File: config.mk
export PLATFORM = asap7
export DESIGN_NAME = uart_tx_flat
export DESIGN_NICKNAME = d
export VERILOG_FILES = /design/src/rtl/uart_tx_if.sv /design/src/rtl/uart_tx.sv /design/src/flat_wrapper.sv
export SDC_FILE = /design/constraint.sdc
export NUM_CORES = 1
export LEC_CHECK = 0
export BUFFER_PORTS_ARGS = -buffer_cell BUFx2_ASAP7_75t_R
export CAP_MARGIN = 10
export CORE_ASPECT_RATIO = 0.6
export CORE_MARGIN = 1.2
export CORE_UTILIZATION = 35
export CORNER = WC
export DETAILED_ROUTE_END_ITERATION = 7
export PLACE_DENSITY = 0.63
export SYNTH_ARGS = -nofsm -noshare
export SYNTH_HDL_FRONTEND = slang
export SYNTH_SLANG_ARGS = --single-unit
export TNS_END_PERCENT = 20
File: constraint.sdc
# times in ps, capacitances in fF
create_clock -name clk -period 560 [get_ports clk]
set_input_delay 28 -clock clk [delete_from_list [all_inputs] [get_ports clk]]
set_output_delay 28 -clock clk [all_outputs]
set_load 2 [all_outputs]
File: src/rtl/uart_tx_if.sv
`default_nettype none
// ============================================================================
//  Module      : uart_tx_if
//  Description : Memory-mapped write/status port of the serial transmitter
//                plus the serial line itself.
//  Revision    : 1.0 - initial release
// ============================================================================
interface uart_tx_if;
  logic        load;   // write strobe from the I/O decode
  logic [15:0] in;     // write data, only the low byte is transmitted
  logic [15:0] out;    // status word, bit 15 = busy
  logic        TX;     // serial line, idles high

  // CPU / bus side
  modport master (output load, output in, input out, input TX);
  // transmitter side
  modport slave  (input load, input in, output out, output TX);
endinterface
`default_nettype wire

File: src/rtl/uart_tx.sv
`default_nettype none
// ============================================================================
//  Module      : uart_tx
//  Description : 8N1 serial transmitter with a 16-bit memory-mapped write
//                port and a busy flag in status bit 15. All outputs are
//                registered; a write while busy is dropped.
//  Revision    : 1.0 - initial release
// ============================================================================
module uart_tx #(
  parameter int CLKS_PER_BIT = 217
) (
  input  wire logic  clk,
  input  wire logic  reset,
  uart_tx_if.slave   bus
);

  // Baud counter width: ceil(log2(CLKS_PER_BIT)), never below one bit.
  localparam int c_BAUD_W = (CLKS_PER_BIT > 2) ? $clog2(CLKS_PER_BIT) : 1;
  localparam logic [c_BAUD_W-1:0] c_BAUD_MAX = c_BAUD_W'(CLKS_PER_BIT - 1);

  // Reject an unusable bit period at elaboration time.
  generate
    if (CLKS_PER_BIT < 2 || CLKS_PER_BIT > 65535) begin : g_param_check
      $error("uart_tx: CLKS_PER_BIT out of range 2..65535");
    end
  endgenerate

  typedef enum logic [1:0] {
    S_IDLE  = 2'd0,
    S_START = 2'd1,
    S_DATA  = 2'd2,
    S_STOP  = 2'd3
  } state_t;

  state_t              r_state;
  logic [c_BAUD_W-1:0] r_baud;
  logic [2:0]          r_bit;
  logic [7:0]          r_shift;
  logic                r_tx;
  logic                r_busy;

  // Last cycle of the current bit period.
  logic w_bit_done;
  assign w_bit_done = (r_baud == c_BAUD_MAX);

  // The upper write byte is deliberately ignored.
  logic w_unused_hi;
  assign w_unused_hi = ^bus.in[15:8];

  // Frame sequencer: IDLE -> START -> DATA x8 -> STOP, registered TX and busy.
  always_ff @(posedge clk) begin
    if (reset) begin
      r_state <= S_IDLE;
      r_baud  <= '0;
      r_bit   <= '0;
      r_shift <= '0;
      r_tx    <= 1'b1;
      r_busy  <= 1'b0;
    end else begin
      case (r_state)
        S_IDLE: begin
          r_tx   <= 1'b1;
          r_busy <= 1'b0;
          r_baud <= '0;
          r_bit  <= '0;
          if (bus.load) begin
            // Start bit goes out from the accepting edge onwards.
            r_shift <= bus.in[7:0];
            r_state <= S_START;
            r_tx    <= 1'b0;
            r_busy  <= 1'b1;
          end
        end

        S_START: begin
          if (w_bit_done) begin
            r_baud  <= '0;
            r_bit   <= '0;
            r_tx    <= r_shift[0];
            r_shift <= {1'b0, r_shift[7:1]};
            r_state <= S_DATA;
          end else begin
            r_baud <= r_baud + 1'b1;
          end
        end

        S_DATA: begin
          if (w_bit_done) begin
            r_baud <= '0;
            if (r_bit == 3'd7) begin
              r_tx    <= 1'b1;
              r_state <= S_STOP;
            end else begin
              r_tx    <= r_shift[0];
              r_shift <= {1'b0, r_shift[7:1]};
              r_bit   <= r_bit + 1'b1;
            end
          end else begin
            r_baud <= r_baud + 1'b1;
          end
        end

        S_STOP: begin
          if (w_bit_done) begin
            // Busy falls here; a load on this same edge is still ignored.
            r_baud  <= '0;
            r_tx    <= 1'b1;
            r_busy  <= 1'b0;
            r_state <= S_IDLE;
          end else begin
            r_baud <= r_baud + 1'b1;
          end
        end

        default: begin
          r_state <= S_IDLE;
          r_tx    <= 1'b1;
          r_busy  <= 1'b0;
          r_baud  <= '0;
        end
      endcase
    end
  end

  assign bus.TX  = r_tx;
  assign bus.out = {r_busy, 15'h0000};

endmodule
`default_nettype wire

File: src/flat_wrapper.sv
// flat-port wrapper written by rule: the top's interface ports become plain ports
module uart_tx_flat 
#(
  parameter int CLKS_PER_BIT = 217
)
  (clk, reset, bus_load, bus_in, bus_out, bus_TX);
  uart_tx_if bus_i ();
  input  wire logic clk;
  input  wire logic reset;
  input wire logic [$bits(bus_i.load)-1:0] bus_load;
  input wire logic [$bits(bus_i.in)-1:0] bus_in;
  output wire logic [$bits(bus_i.out)-1:0] bus_out;
  output wire logic [$bits(bus_i.TX)-1:0] bus_TX;
  assign bus_i.load = bus_load;
  assign bus_i.in = bus_in;
  assign bus_out = bus_i.out;
  assign bus_TX = bus_i.TX;
  uart_tx #(.CLKS_PER_BIT(CLKS_PER_BIT)) u_core (.clk(clk), .reset(reset), .bus(bus_i));
endmodule
# Word level (Yosys, flattened, before mapping)
# Cells that the tools add are included.
[word_totals] ff_bits=23 latch_bits=0 ramBits=0 mem_bits_ro=0 in_bits=19 output_inout_bits=17 word_cells=54 mem_count=0
[classes] addsub=2 mul=0 div=0 order_cmp=0 n_eq_ne=11 shift=0 muxes=26 bitwise=0 reduce_logical=9
[ops] cell="$mux 8" n=5
[ops] cell="$pmux 8 s3" n=1
[ops] cell="$pmux 8 s2" n=1
[ops] cell="$mux 2" n=5
[ops] cell="$reduce_and 5->1" n=2
[ops] cell="$mux 3" n=3
[ops] cell="$pmux 3 s3" n=1
[ops] cell="$add 8x1->8 const B" n=1
[ops] cell="$eq 8x8->1 const B" n=1
[ops] cell="$ne 2x1->1 const B" n=4
[ops] cell="$pmux 2 s4" n=1
[ops] cell="$mux 1" n=7
[ops] cell="$eq 2x2->1 const B" n=2
[ops] cell="$ne 2x2->1 const B" n=2
[ops] cell="$pmux 1 s4" n=1
[ops] cell="$reduce_and 4->1" n=1
[ops] cell="$add 3x1->3 const B" n=1
[ops] cell="$eq 3x3->1 const B" n=1
[ops] cell="$reduce_and 3->1" n=1
[ops] cell="$reduce_bool 3->1" n=1
[ops] cell="$reduce_or 3->1" n=1
[ops] cell="$eq 2x1->1 const B" n=1
[ops] cell="$logic_not 2->1" n=1
[ops] cell="$pmux 1 s2" n=1
[ops] cell="other kinds (2)" n=2

# Longest topological paths before layout
# Gate-level depths: netlist (run 1).
[depth] ltp_word=4 depth_mapped=7 depth_no_buf=5

# Least setup slack after synthesis (run 1)
# Ideal clock, no wire load.
[synth_timing] kind="register to register" start="reg u_core.r_state[0]" end="reg u_core.r_shift[0]" setup_time_ps=27.3 t_arrival_ps=385.2 t_required_ps=532.7 slack_ps=147.5 path_stages_with_launch=8 period_less_slack_ps=412.5 cell_sequence="DFFHQNx1 BUFx6f OA31x2 AND5x2 OAI22x1 BUFx6f OA211x2 BUFx3"
[synth_between] elab_chain_len=3
[synth_lines] element="start, declared" line="uart_tx.sv:35" text="state_t r_state;"
[synth_lines] element="start signal, assigned" line="uart_tx.sv:53" text="r_state <= S_IDLE;"
[synth_lines] element="start signal, assigned" line="uart_tx.sv:69" text="r_state <= S_START;"
[synth_lines] element="start signal, assigned" line="uart_tx.sv:81" text="r_state <= S_DATA;"
[synth_lines] element="$eq 2x2->1, or another cell as far along" line="uart_tx.sv:60" text="case (r_state)"
[synth_lines] element="$ne 2x2->1 (no source line), or another cell as far along"
[synth_lines] element="$reduce_and 5->1 (no source line)"
[synth_lines] element="end signal, assigned" line="uart_tx.sv:68" text="r_shift <= bus.in[7:0];"
[synth_lines] element="end signal, assigned" line="uart_tx.sv:80" text="r_shift <= {1'b0, r_shift[7:1]};"
[synth_lines] element="end signal, assigned" line="uart_tx.sv:95" text="r_shift <= {1'b0, r_shift[7:1]};"
[synth_lines] element="end, declared" line="uart_tx.sv:38" text="logic [7:0] r_shift;"
# Parallel ways exist; a longest one is shown, timed or not.
# A chain may end at the register's enable or synchronous reset.

# Final worst setup path (run 1)
[layout_timing] start="reg u_core.r_state[0]" end="reg u_core.r_shift[7]"
# Same word-level chain as after synthesis.

==> flow_metrics.py, run 1 <==
metrics = {
    "run_status": {
        "outcome": "finished, final reports clean",
    },
    "synthesis": {
        "synth-seq-area-share": 0.350,
        "synth_top_cell_area_share": 0.350,
        "synth_area_leaders": "DFFHQNx1 (35%), NAND2x1 (9.6%), BUFx2 (8.4%)",
        "yosysWarnings": 1,
        "avgSynthCellArea_um2": 0.125,
        "synth_area_leader_cell": "DFFHQNx1",
        "synth_seq_cells": 23,
        "synth_cells": 153,
        "syn_area_um2": 19.2,
        "synth_cell_types": 30,
    },
    "sta": {
        "finClkSkew_ps": 6.14,
        "period_share": 0.847,
        "max_freq_ghz": 2.11,
        "fin_ws_ps": 85.6,
        "hold_violations": 0,
        "min_period_ps": 474,
        "rsz0062_at_grt": "no",
        "maxSlewHeadroom": 0.314,
        "setup_viol": 0,
        "worst_slew_pin_slew_ps": 220,
        "slew_viol_final": 0,
        "fin_tns_setup_ps": 0,
    },
    "layout": {
        "final_common_cell": "DFFHQNx1",
        "fin_nets": 173,
        "most-common-layout-cells": "DFFHQNx1 (23), NAND2x1 (21), BUFx2 (19)",
        "n_antenna_cell": 0,
        "syn_to_final_growth_pct": 2.21,
        "drive_gt1_frac": 0.399,
        "final_util": 0.382,
    },
    "worst_setup_path": {
        "end_kind": "flip-flop",
        "path_class": "reg -> reg",
        "cp.required_ps": 614,
        "arrival_ps": 529,
        "crit_family": "compound AO/OA/AOI/OAI gates",
        "crit_path_max_fanout": 17,
        "rr_worst_depth": 6,
        "slowest_delay_ps": 128,
        "timing.rr.end": "u_core.r_shift[7]",
        "reg2reg_from": "u_core.r_state[0]",
        "crit_path_top_delay_cell": "DFFHQNx1",
        "worstPathCellList": "OA31x2 > AND5x2 > OAI22x1 > OR3x1 > AOI21x1 > BUFx2",
        "critPathBufInv": 1,
        "reg2reg_slack_ps": 86,
        "startpoint_type": "flip-flop",
    },
    "detailed_routing": {
        "drtPass1Iterations": 2,
        "final_antenna_net_count": 0,
        "wire_per_inst_um": 1.42,
        "drt_iter0_drc": 53,
        "viasPerCell": 5.85,
        "drc": 0,
        "detailroute.via_count": 1129,
        "drt-total-wl_um": 275,
    },
    "power_and_ir_drop": {
        "p_leak_uw": 0.206,
        "p_per_area_nw_per_um2": 3590,
        "vdd.ir_drop.worst_uv": 1250,
    },
    "floorplan": {
        "fp.dieW_um": 12.0,
        "fp-row-count": 20,
        "die_area_um2": 97.2,
        "core-area_um2": 51.3,
        "start_util": 0.373,
        "ios": 36,
        "die_h_um": 8.13,
    },
    "placement": {
        "place_congestion": 0.553,
        "dp_slack_ps": 116,
        "io_buffers": 12,
        "dp_hpwl_um": 208,
    },
    "clocking": {
        "cts_sinks": 23,
        "root_buffer": "BUFx2",
        "htree_levels": 1,
        "holdBufCountCts": 3,
        "post-cts-setup-buffer-count": 0,
        "clockBufferDepth": 2,
        "cts_tree": "done",
        "path_clk_slew_ps": 60,
        "cts_made_buffers": 3,
        "insertion_delay_ps": 72,
        "postCtsResizedCells": 0,
    },
    "grt": {
        "track_usage": 0.0354,
        "first_global_vias": 1080,
        "grt_max_degree": 18,
        "grt-ovfl-total": 0,
        "grt_pass1_wl_um": 463,
    },
    "worst_hold_path": {
        "hold_path.class": "in -> reg",
        "hold_start": "bus_in[7]",
        "hold_path_end": "u_core.r_shift[7]",
        "holdPathStages": 5,
    },
    "flow_run": {
        "maxCapViolCount": 0,
    },
}
## how the worst max path moves through the flow
stage	end	depth (start not counted)	from	slack, ps
5_1_grt	u_core.r_shift[7]	6	u_core.r_state[0]	70
6_report	u_core.r_shift[7]	6	u_core.r_state[0]	86
3_5_place_dp	u_core.r_shift[4]	4	u_core.r_state[0]	116
3_3_place_gp	u_core.r_shift[6]	4	u_core.r_state[0]	120
2_1_floorplan	u_core.r_shift[0]	7	u_core.r_state[0]	148
4_1_cts	u_core.r_shift[7]	6	u_core.r_state[0]	90
## synthesized netlist by cell type
cell / instances
OR2x2: 4
OR2x4: 1
NOR2x2: 2
AND2x4: 1
AND3x1: 6
BUFx6f: 3
OA33x2: 1
OAI21x1: 1
AOI21x1: 3
INVx1: 11
OA221x2: 1
TIELOx1: 1
OAI22x1: 1
OR4x1: 1
XNOR2x2: 1
AND2x2: 5
NAND2x1: 21
OR3x1: 4
OA21x2: 9
NOR2x1: 2
BUFx3: 8
OA211x2: 12
XOR2x2: 3
DFFHQNx1: 23
BUFx2: 22
AO21x1: 2
AND4x1: 1
OA31x2: 1
AND5x2: 1
AND5x1: 1
## stage by stage
step | hold slack (ps) | cell area [um2] | cells | total power [uW]
after floorplan | 19.3 | 19.8 | 167 | 56.3
after global placement | 54.2 | 19.1 | 186 | 54.3
after detailed placement | 54.8 | 19.1 | 186 | 54.5
after CTS | 18.0 | 19.6 | 193 | 70.6
after global routing | 19.8 | 19.6 | 193 | 72.5
final | 20.4 | 19.6 | 193 | 70.4
## where the power goes
part	switching (uW)	leakage, uW	internal (uW)
Sequential	1.48	0.0617	39.9
Clock	11.4	0.00377	5.68
Combinational	5.68	0.141	6.07
## sequential cells by signal (all words and copies together), names as in the netlist
signal and count:
u_core.r_baud 8, u_core.r_shift 8, u_core.r_bit 3, u_core.r_state 2
u_core.bus.TX 1, u_core.r_busy 1
## cell type report
cell class	instances	area, um2
tie	15	0.656
inverter	11	0.481
multi-input combinational	85	9.19
timing repair buffer	15	1.09
tap	40	1.17
fill	255	31.7
clock buffer	4	0.292
sequential	23	6.71
## worst min-delay path, stage by stage
cell,delay [ps]
BUFx2,23
INVx1,10
OR3x1,22
AOI21x1,13
BUFx2,26
## routing by layer
layer	track usage	routed length, um	vias up
M1	-	-	468
M4	0.0160	23	13
M5	0.0159	14	0
M3	0.0625	119	48
M7	0	0	-
M2	0.0804	118	600
M6	0	0	0
## cell families after synthesis
logic type | share of synthesized area
compound gates | 0.193
xor+xnor | 0.0335
buf+inv | 0.168
flops | 0.350
other cells | 0.00228
simple gates | 0.253
Note: power is estimated with default switching activity, not from simulation.
==> run 2, diff against run 1 <==
Settings changed: ABC_AREA from default to 1, PLACE_DENSITY 0.63 to 0.64.
Clock period 560 ps to 410 ps, I/O delays scaled along.
==> run 2 against run 1 <==
Die area rose by 16%. Total power increased by 47%. Critical path depth grew 2. Non-clock buffer count rose by 8. Via count increased by 25%. Flip-flop and latch count unchanged. Setup slack lost 61 ps. Hold slack worse by 16 ps. Sequential power grew 36%. Register-to-register slack lost 61 ps. Synthesized area is 21% higher. Critical path type unchanged. Critical endpoint is now u_core.bus.TX.
==> flow_metrics.py, run 2 <==
metrics = {
    "synthesis": {
        "yosysWarnings": 1,
        "synth-seq-area-share": 0.289,
        "synth_area_leaders": "DFFHQNx1 (29%), OAI21x1 (9.0%), NAND3x1 (9.0%)",
        "synth_top_cell_area_share": 0.289,
        "post-synth-top-count-cell": "INVx1",
        "synthFlopType": "DFFHQNx1",
        "synth_seq_cells": 23,
        "synth_cells": 192,
        "synth-async-reset-ratio": 0,
        "avgSynthCellArea_um2": 0.121,
        "synth_area_leader_cell": "DFFHQNx1",
        "syn_area_um2": 23.2,
        "synth_commonest_cells": "INVx1 (28), DFFHQNx1 (23), OAI21x1 (18)",
        "synth_cell_types": 23,
    },
    "grt": {
        "use_m2": 0.113,
        "grt_pass1_wl_um": 599,
        "gr-usage-m4": 0.0196,
        "m3_usage": 0.0613,
        "track_usage": 0.0413,
        "grt-ovfl-total": 0,
        "first_global_vias": 1353,
        "busiest_layer": "M2",
        "grt_max_degree": 17,
    },
    "sta": {
        "fin_ws_ps": 25.0,
        "maxSlewHeadroom": 0.570,
        "worst_slew_pin_slew_ps": 138,
        "hold_violations": 0,
        "setup_viol": 0,
        "max_freq_ghz": 2.60,
        "period_share": 0.939,
        "slew_viol_final": 0,
        "finClkSkew_ps": 8.12,
        "rsz0062_at_grt": "no",
        "fin_tns_setup_ps": 0,
        "min_period_ps": 385,
    },
    "layout": {
        "n_antenna_cell": 0,
        "reg.largest.list": "u_core.r_baud x8, u_core.r_shift x8, u_core.r_bit x3",
        "drive_gt1_frac": 0.302,
        "most-common-layout-cells": "INVx1 (28), BUFx2 (26), DFFHQNx1 (23)",
        "syn_to_final_growth_pct": 8.36,
        "fin_nets": 232,
        "final_common_cell": "INVx1",
    },
    "worst_setup_path": {
        "critPathBufInv": 1,
        "crit_path_max_fanout": 8,
        "crit_path_top_delay_cell": "DFFHQNx1",
        "crit_family": "simple AND/OR/NAND/NOR gates",
        "cp.required_ps": 464,
        "arrival_ps": 439,
        "worstPathCellList": "INVx2 > NAND2x2 > NOR2x2 > NAND2x2 > NAND2x2 > NOR2x2 > AND2x4 > NOR2x2",
        "startpoint_type": "flip-flop",
        "path_class": "reg -> reg",
        "slowest_delay_ps": 118,
        "end_kind": "flip-flop",
    },
    "detailed_routing": {
        "drtPass1Iterations": 3,
        "viasPerCell": 5.50,
        "final_antenna_net_count": 0,
        "drt_iter0_drc": 24,
        "drc": 0,
        "detailroute.via_count": 1407,
        "drt-total-wl_um": 357,
        "wire_per_inst_um": 1.39,
    },
    "clocking": {
        "holdBufCountCts": 1,
        "htree_levels": 1,
        "postCtsResizedCells": 0,
        "cts_tree": "done",
        "cts_sinks": 23,
        "post-cts-setup-buffer-count": 0,
        "root_buffer": "BUFx2",
        "clockBufferDepth": 2,
        "insertion_delay_ps": 73,
        "cts_made_buffers": 3,
        "path_clk_slew_ps": 63,
    },
    "flow_run": {
        "maxCapViolCount": 0,
    },
    "floorplan": {
        "core-area_um2": 61.9,
        "start_util": 0.375,
        "fp-row-count": 22,
        "die_h_um": 8.71,
        "fp.dieW_um": 12.9,
        "ios": 36,
        "die_area_um2": 112,
    },
    "placement": {
        "place_congestion": 0.522,
        "dp_hpwl_um": 294,
        "dp_slack_ps": 36.5,
        "io_buffers": 12,
    },
    "run_status": {
        "outcome": "finished, final reports clean",
    },
    "worst_hold_path": {
        "hold_path.class": "in -> reg",
    },
    "power_and_ir_drop": {
        "vdd.ir_drop.worst_uv": 1640,
        "p_per_area_nw_per_um2": 4110,
        "p_leak_uw": 0.270,
    },
}
-- run 2: changes by cell type after synthesis, sizes merged, moves of 4 or more --
cell	delta
AO21	+4
OA211	-12
NAND3	+13
BUF	-12
OAI21	+17
NOR2	+11
OR2	-5
OR3	-4
INV	+26
AOI21	+14
OA21	-5
-- run 2: final timing paths --
| path | start | slack [ps] | cells after the start | end |
|---|---|---|---|---|
| worst max-delay path | u_core.r_baud[6] | 25 | 8 | u_core.bus.TX |
| worst min-delay path | bus_in[5] | 5 | 5 | u_core.r_shift[5] |
| worst max register to register | u_core.r_baud[6] | 25 | 8 | u_core.bus.TX |
| worst min register to register | u_core.r_bit[2] | 78 | 1 | u_core.r_bit[2] |
-- run 2: worst reg2reg max path, delay by kind of cell (launching register included) --
family / cells / stage delay (ps)
buf+inv: 1 / 34
simple gates: 7 / 213
flops: 1 / 118
-- run 2: kinds of logic (layout without fill, tap and decap cells) --
family / after synthesis / in the layout / share of synthesized area
and+or+nand+nor: 64 / 64 / 0.325
buffers and inverters: 58 / 64 / 0.161
AOI/OAI and AO/OA: 45 / 45 / 0.216
DFF: 23 / 23 / 0.289
other: 1 / 15 / 0.00188
xor gates and xnor gates: 1 / 1 / 0.00691
-- run 2: layer usage --
metal,up-vias,routed length [um],part of all wire
M1,608,-,-
M2,729,195,0.55
M3,51,128,0.36
M4,19,22,0.062
M5,0,9,0.025
M6,0,0,0
M7,-,0,0
-- run 2: power by group --
group          internal, uW  leakage [uW]  switching, uW
registers              54.9        0.0608           1.18
logic                  8.63         0.206           14.7
clock network          7.76       0.00377           16.0
-- run 2: stage by stage --
| stage | hold slack [ps] | instances | total power (uW) | cell area (um2) | util |
|---|---|---|---|---|---|
| detailed placement | 75.5 | 250 | 81.8 | 24.7 | 0.399 |
| finish | 4.54 | 256 | 103 | 25.2 | 0.406 |
| global route | 0.589 | 256 | 108 | 25.2 | 0.406 |
| global placement | 73.2 | 250 | 81.7 | 24.7 | 0.399 |
| floorplan | 33.7 | 206 | 81.3 | 23.8 | - |
| CTS | 3.20 | 255 | 104 | 25.1 | 0.405 |
-- run 2: cell type report --
cell class | count | area (um2)
Inverter | 37 | 1.79
Fill cell | 329 | 36.8
Sequential cell | 23 | 6.71
Tap cell | 44 | 1.28
Tie cell | 15 | 0.656
Timing Repair Buffer | 23 | 1.69
Multi-Input combinational cell | 110 | 12.7
Clock buffer | 4 | 0.292
==> run 3, diff against run 2 <==
Settings changed: CORE_UTILIZATION 35 to 50, PLACE_DENSITY 0.64 to 0.83.
==> run 3 against run 2 <==
Critical path depth fell by 2. Routed wire length decreased by 4.5%. Flip-flop and latch count did not move. Core utilization up 17 points. Largest cell class unchanged. Critical endpoint is now u_core.r_shift[7]. Setup slack better by 2.5 ps. Total power down 0.70%. Largest power group unchanged.
==> flow_metrics.py, run 3 (synthesis results as in run 2) <==
metrics = {
    "run_status": {
        "outcome": "finished, final reports clean",
    },
    "layout": {
        "reg.largest.list": "u_core.r_baud x8, u_core.r_shift x8, u_core.r_bit x3",
        "design_area_um2": 24.6,
        "seqCellArea_um2": 6.71,
        "nFillCells": 226,
        "n_antenna_cell": 0,
        "fin_nets": 227,
        "most-common-layout-cells": "INVx1 (28), DFFHQNx1 (23), BUFx2 (21)",
        "syn_to_final_growth_pct": 5.78,
        "instances_no_fill": 243,
        "multiInputGateArea_um2": 12.7,
        "drive_gt1_frac": 0.285,
        "final_common_cell": "INVx1",
    },
    "grt": {
        "grt_max_degree": 17,
        "track_usage": 0.0529,
        "first_global_vias": 1369,
        "grt_pass1_wl_um": 585,
        "grt-ovfl-total": 0,
    },
    "clocking": {
        "cts_tree": "done",
        "root_buffer": "BUFx2",
        "htree_levels": 1,
        "cts_made_buffers": 3,
        "clockBufferDepth": 2,
        "path_clk_slew_ps": 61,
        "post-cts-setup-buffer-count": 0,
        "cts_sinks": 23,
        "insertion_delay_ps": 72,
    },
    "detailed_routing": {
        "drc": 0,
        "drtPass1Iterations": 4,
        "topRoutingLayerUsed": "M5",
        "wire_per_inst_um": 1.40,
        "m3_length_um": 133,
        "wl_m2_um": 155,
        "drt-total-wl_um": 341,
        "final_antenna_net_count": 0,
        "wl_m4_um": 34,
        "detailroute.via_count": 1392,
        "viasPerCell": 5.73,
        "drt_iter0_drc": 9,
    },
    "sta": {
        "hold_violations": 0,
        "period_share": 0.933,
        "setup_viol": 0,
        "slew_viol_final": 0,
        "finClkSkew_ps": 6.48,
        "min_period_ps": 382,
        "fin_tns_setup_ps": 0,
        "maxSlewHeadroom": 0.549,
        "fin_ws_ps": 27.5,
        "max_freq_ghz": 2.61,
        "rsz0062_at_grt": "no",
        "worst_slew_pin_slew_ps": 144,
    },
    "placement": {
        "place_congestion": 0.542,
        "dp_slack_ps": 34.9,
        "dp.cells": 238,
        "dp_hpwl_um": 279,
        "io_buffers": 12,
        "dpl_cell_area_um2": 24.2,
    },
    "worst_setup_path": {
        "rr_worst_depth": 6,
        "timing.rr.end": "u_core.r_shift[7]",
        "cp.required_ps": 482,
        "path_class": "reg -> reg",
        "startpoint_type": "flip-flop",
        "reg2reg_slack_ps": 28,
        "arrival_ps": 455,
        "crit_path_max_fanout": 16,
        "end_kind": "flip-flop",
        "reg2reg_from": "u_core.r_state[0]",
    },
    "worst_hold_path": {
        "hold_start": "bus_in[4]",
        "hold_path.class": "in -> reg",
        "hold_path_end": "u_core.r_shift[4]",
        "holdPathStages": 5,
    },
    "power_and_ir_drop": {
        "vdd.ir_drop.worst_uv": 1300,
        "p_leak_uw": 0.265,
        "p_per_area_nw_per_um2": 4180,
    },
    "floorplan": {
        "fp-row-count": 18,
        "die_h_um": 7.68,
        "die_area_um2": 86.0,
        "start_util": 0.546,
        "ios": 36,
        "core-area_um2": 42.5,
        "fp.dieW_um": 11.2,
    },
    "flow_run": {
        "maxCapViolCount": 0,
    },
}
==> run 3: worst max-delay path by stage <==
stage	start	to	slack, ps	depth (start not counted)
final	u_core.r_state[0]	u_core.r_shift[7]	28	6
after global routing	u_core.r_state[0]	u_core.r_shift[7]	10	6
after CTS	u_core.r_state[0]	u_core.r_shift[7]	28	6
after detailed placement	u_core.r_baud[6]	u_core.bus.TX	35	8
after global placement	u_core.r_state[0]	u_core.r_shift[7]	38	6
after floorplan	u_core.r_baud[6]	u_core.bus.TX	65	8
==> run 3: power by group <==
group,internal (uW),switching [uW]
Clock,7.76,15.8
Combinational,8.15,14.4
Sequential,54.9,1.42
==> run 3: routing by layer <==
metal	track usage	up-vias
M4	0.0283	18
M1	-	598
M7	0	-
M2	0.129	720
M6	0	0
M3	0.0851	56
M5	0.0189	0
==> run 3: what timing repair did <==
action / 4_1_cts / 5_1_grt
endpoints found under the hold margin: 10 / 0
resized for setup: 0 / 0
hold buffers: 1 / 0
==> run 3: area by class of cell <==
type	count	share of cell area
Tie cell	15	0.0267
Inverter	37	0.0730
Multi-Input combinational cell	110	0.518
Timing Repair Buffer	18	0.0540
Tap cell	36	0.0428
Clock buffer	4	0.0119
Sequential cell	23	0.273
==> run 3: metrics by stage <==
| stage | total power (uW) | utilization | hold WS (ps) |
|---|---|---|---|
| floorplan | 81.3 | - | 33.7 |
| global placement | 80.9 | 0.569 | 77.5 |
| detailed placement | 81.2 | 0.569 | 78.5 |
| CTS | 103 | 0.578 | 7.63 |
| global route | 106 | 0.578 | 5.17 |
| finish | 103 | 0.578 | 8.60 |
==> run 3: critical path, cell delays in order (launching register included) <==
cell      delay, ps
DFFHQNx1        129
AND2x4           57
NOR2x2           67
INVx1            42
AND2x2           42
NAND3x1          25
AOI21x1          17
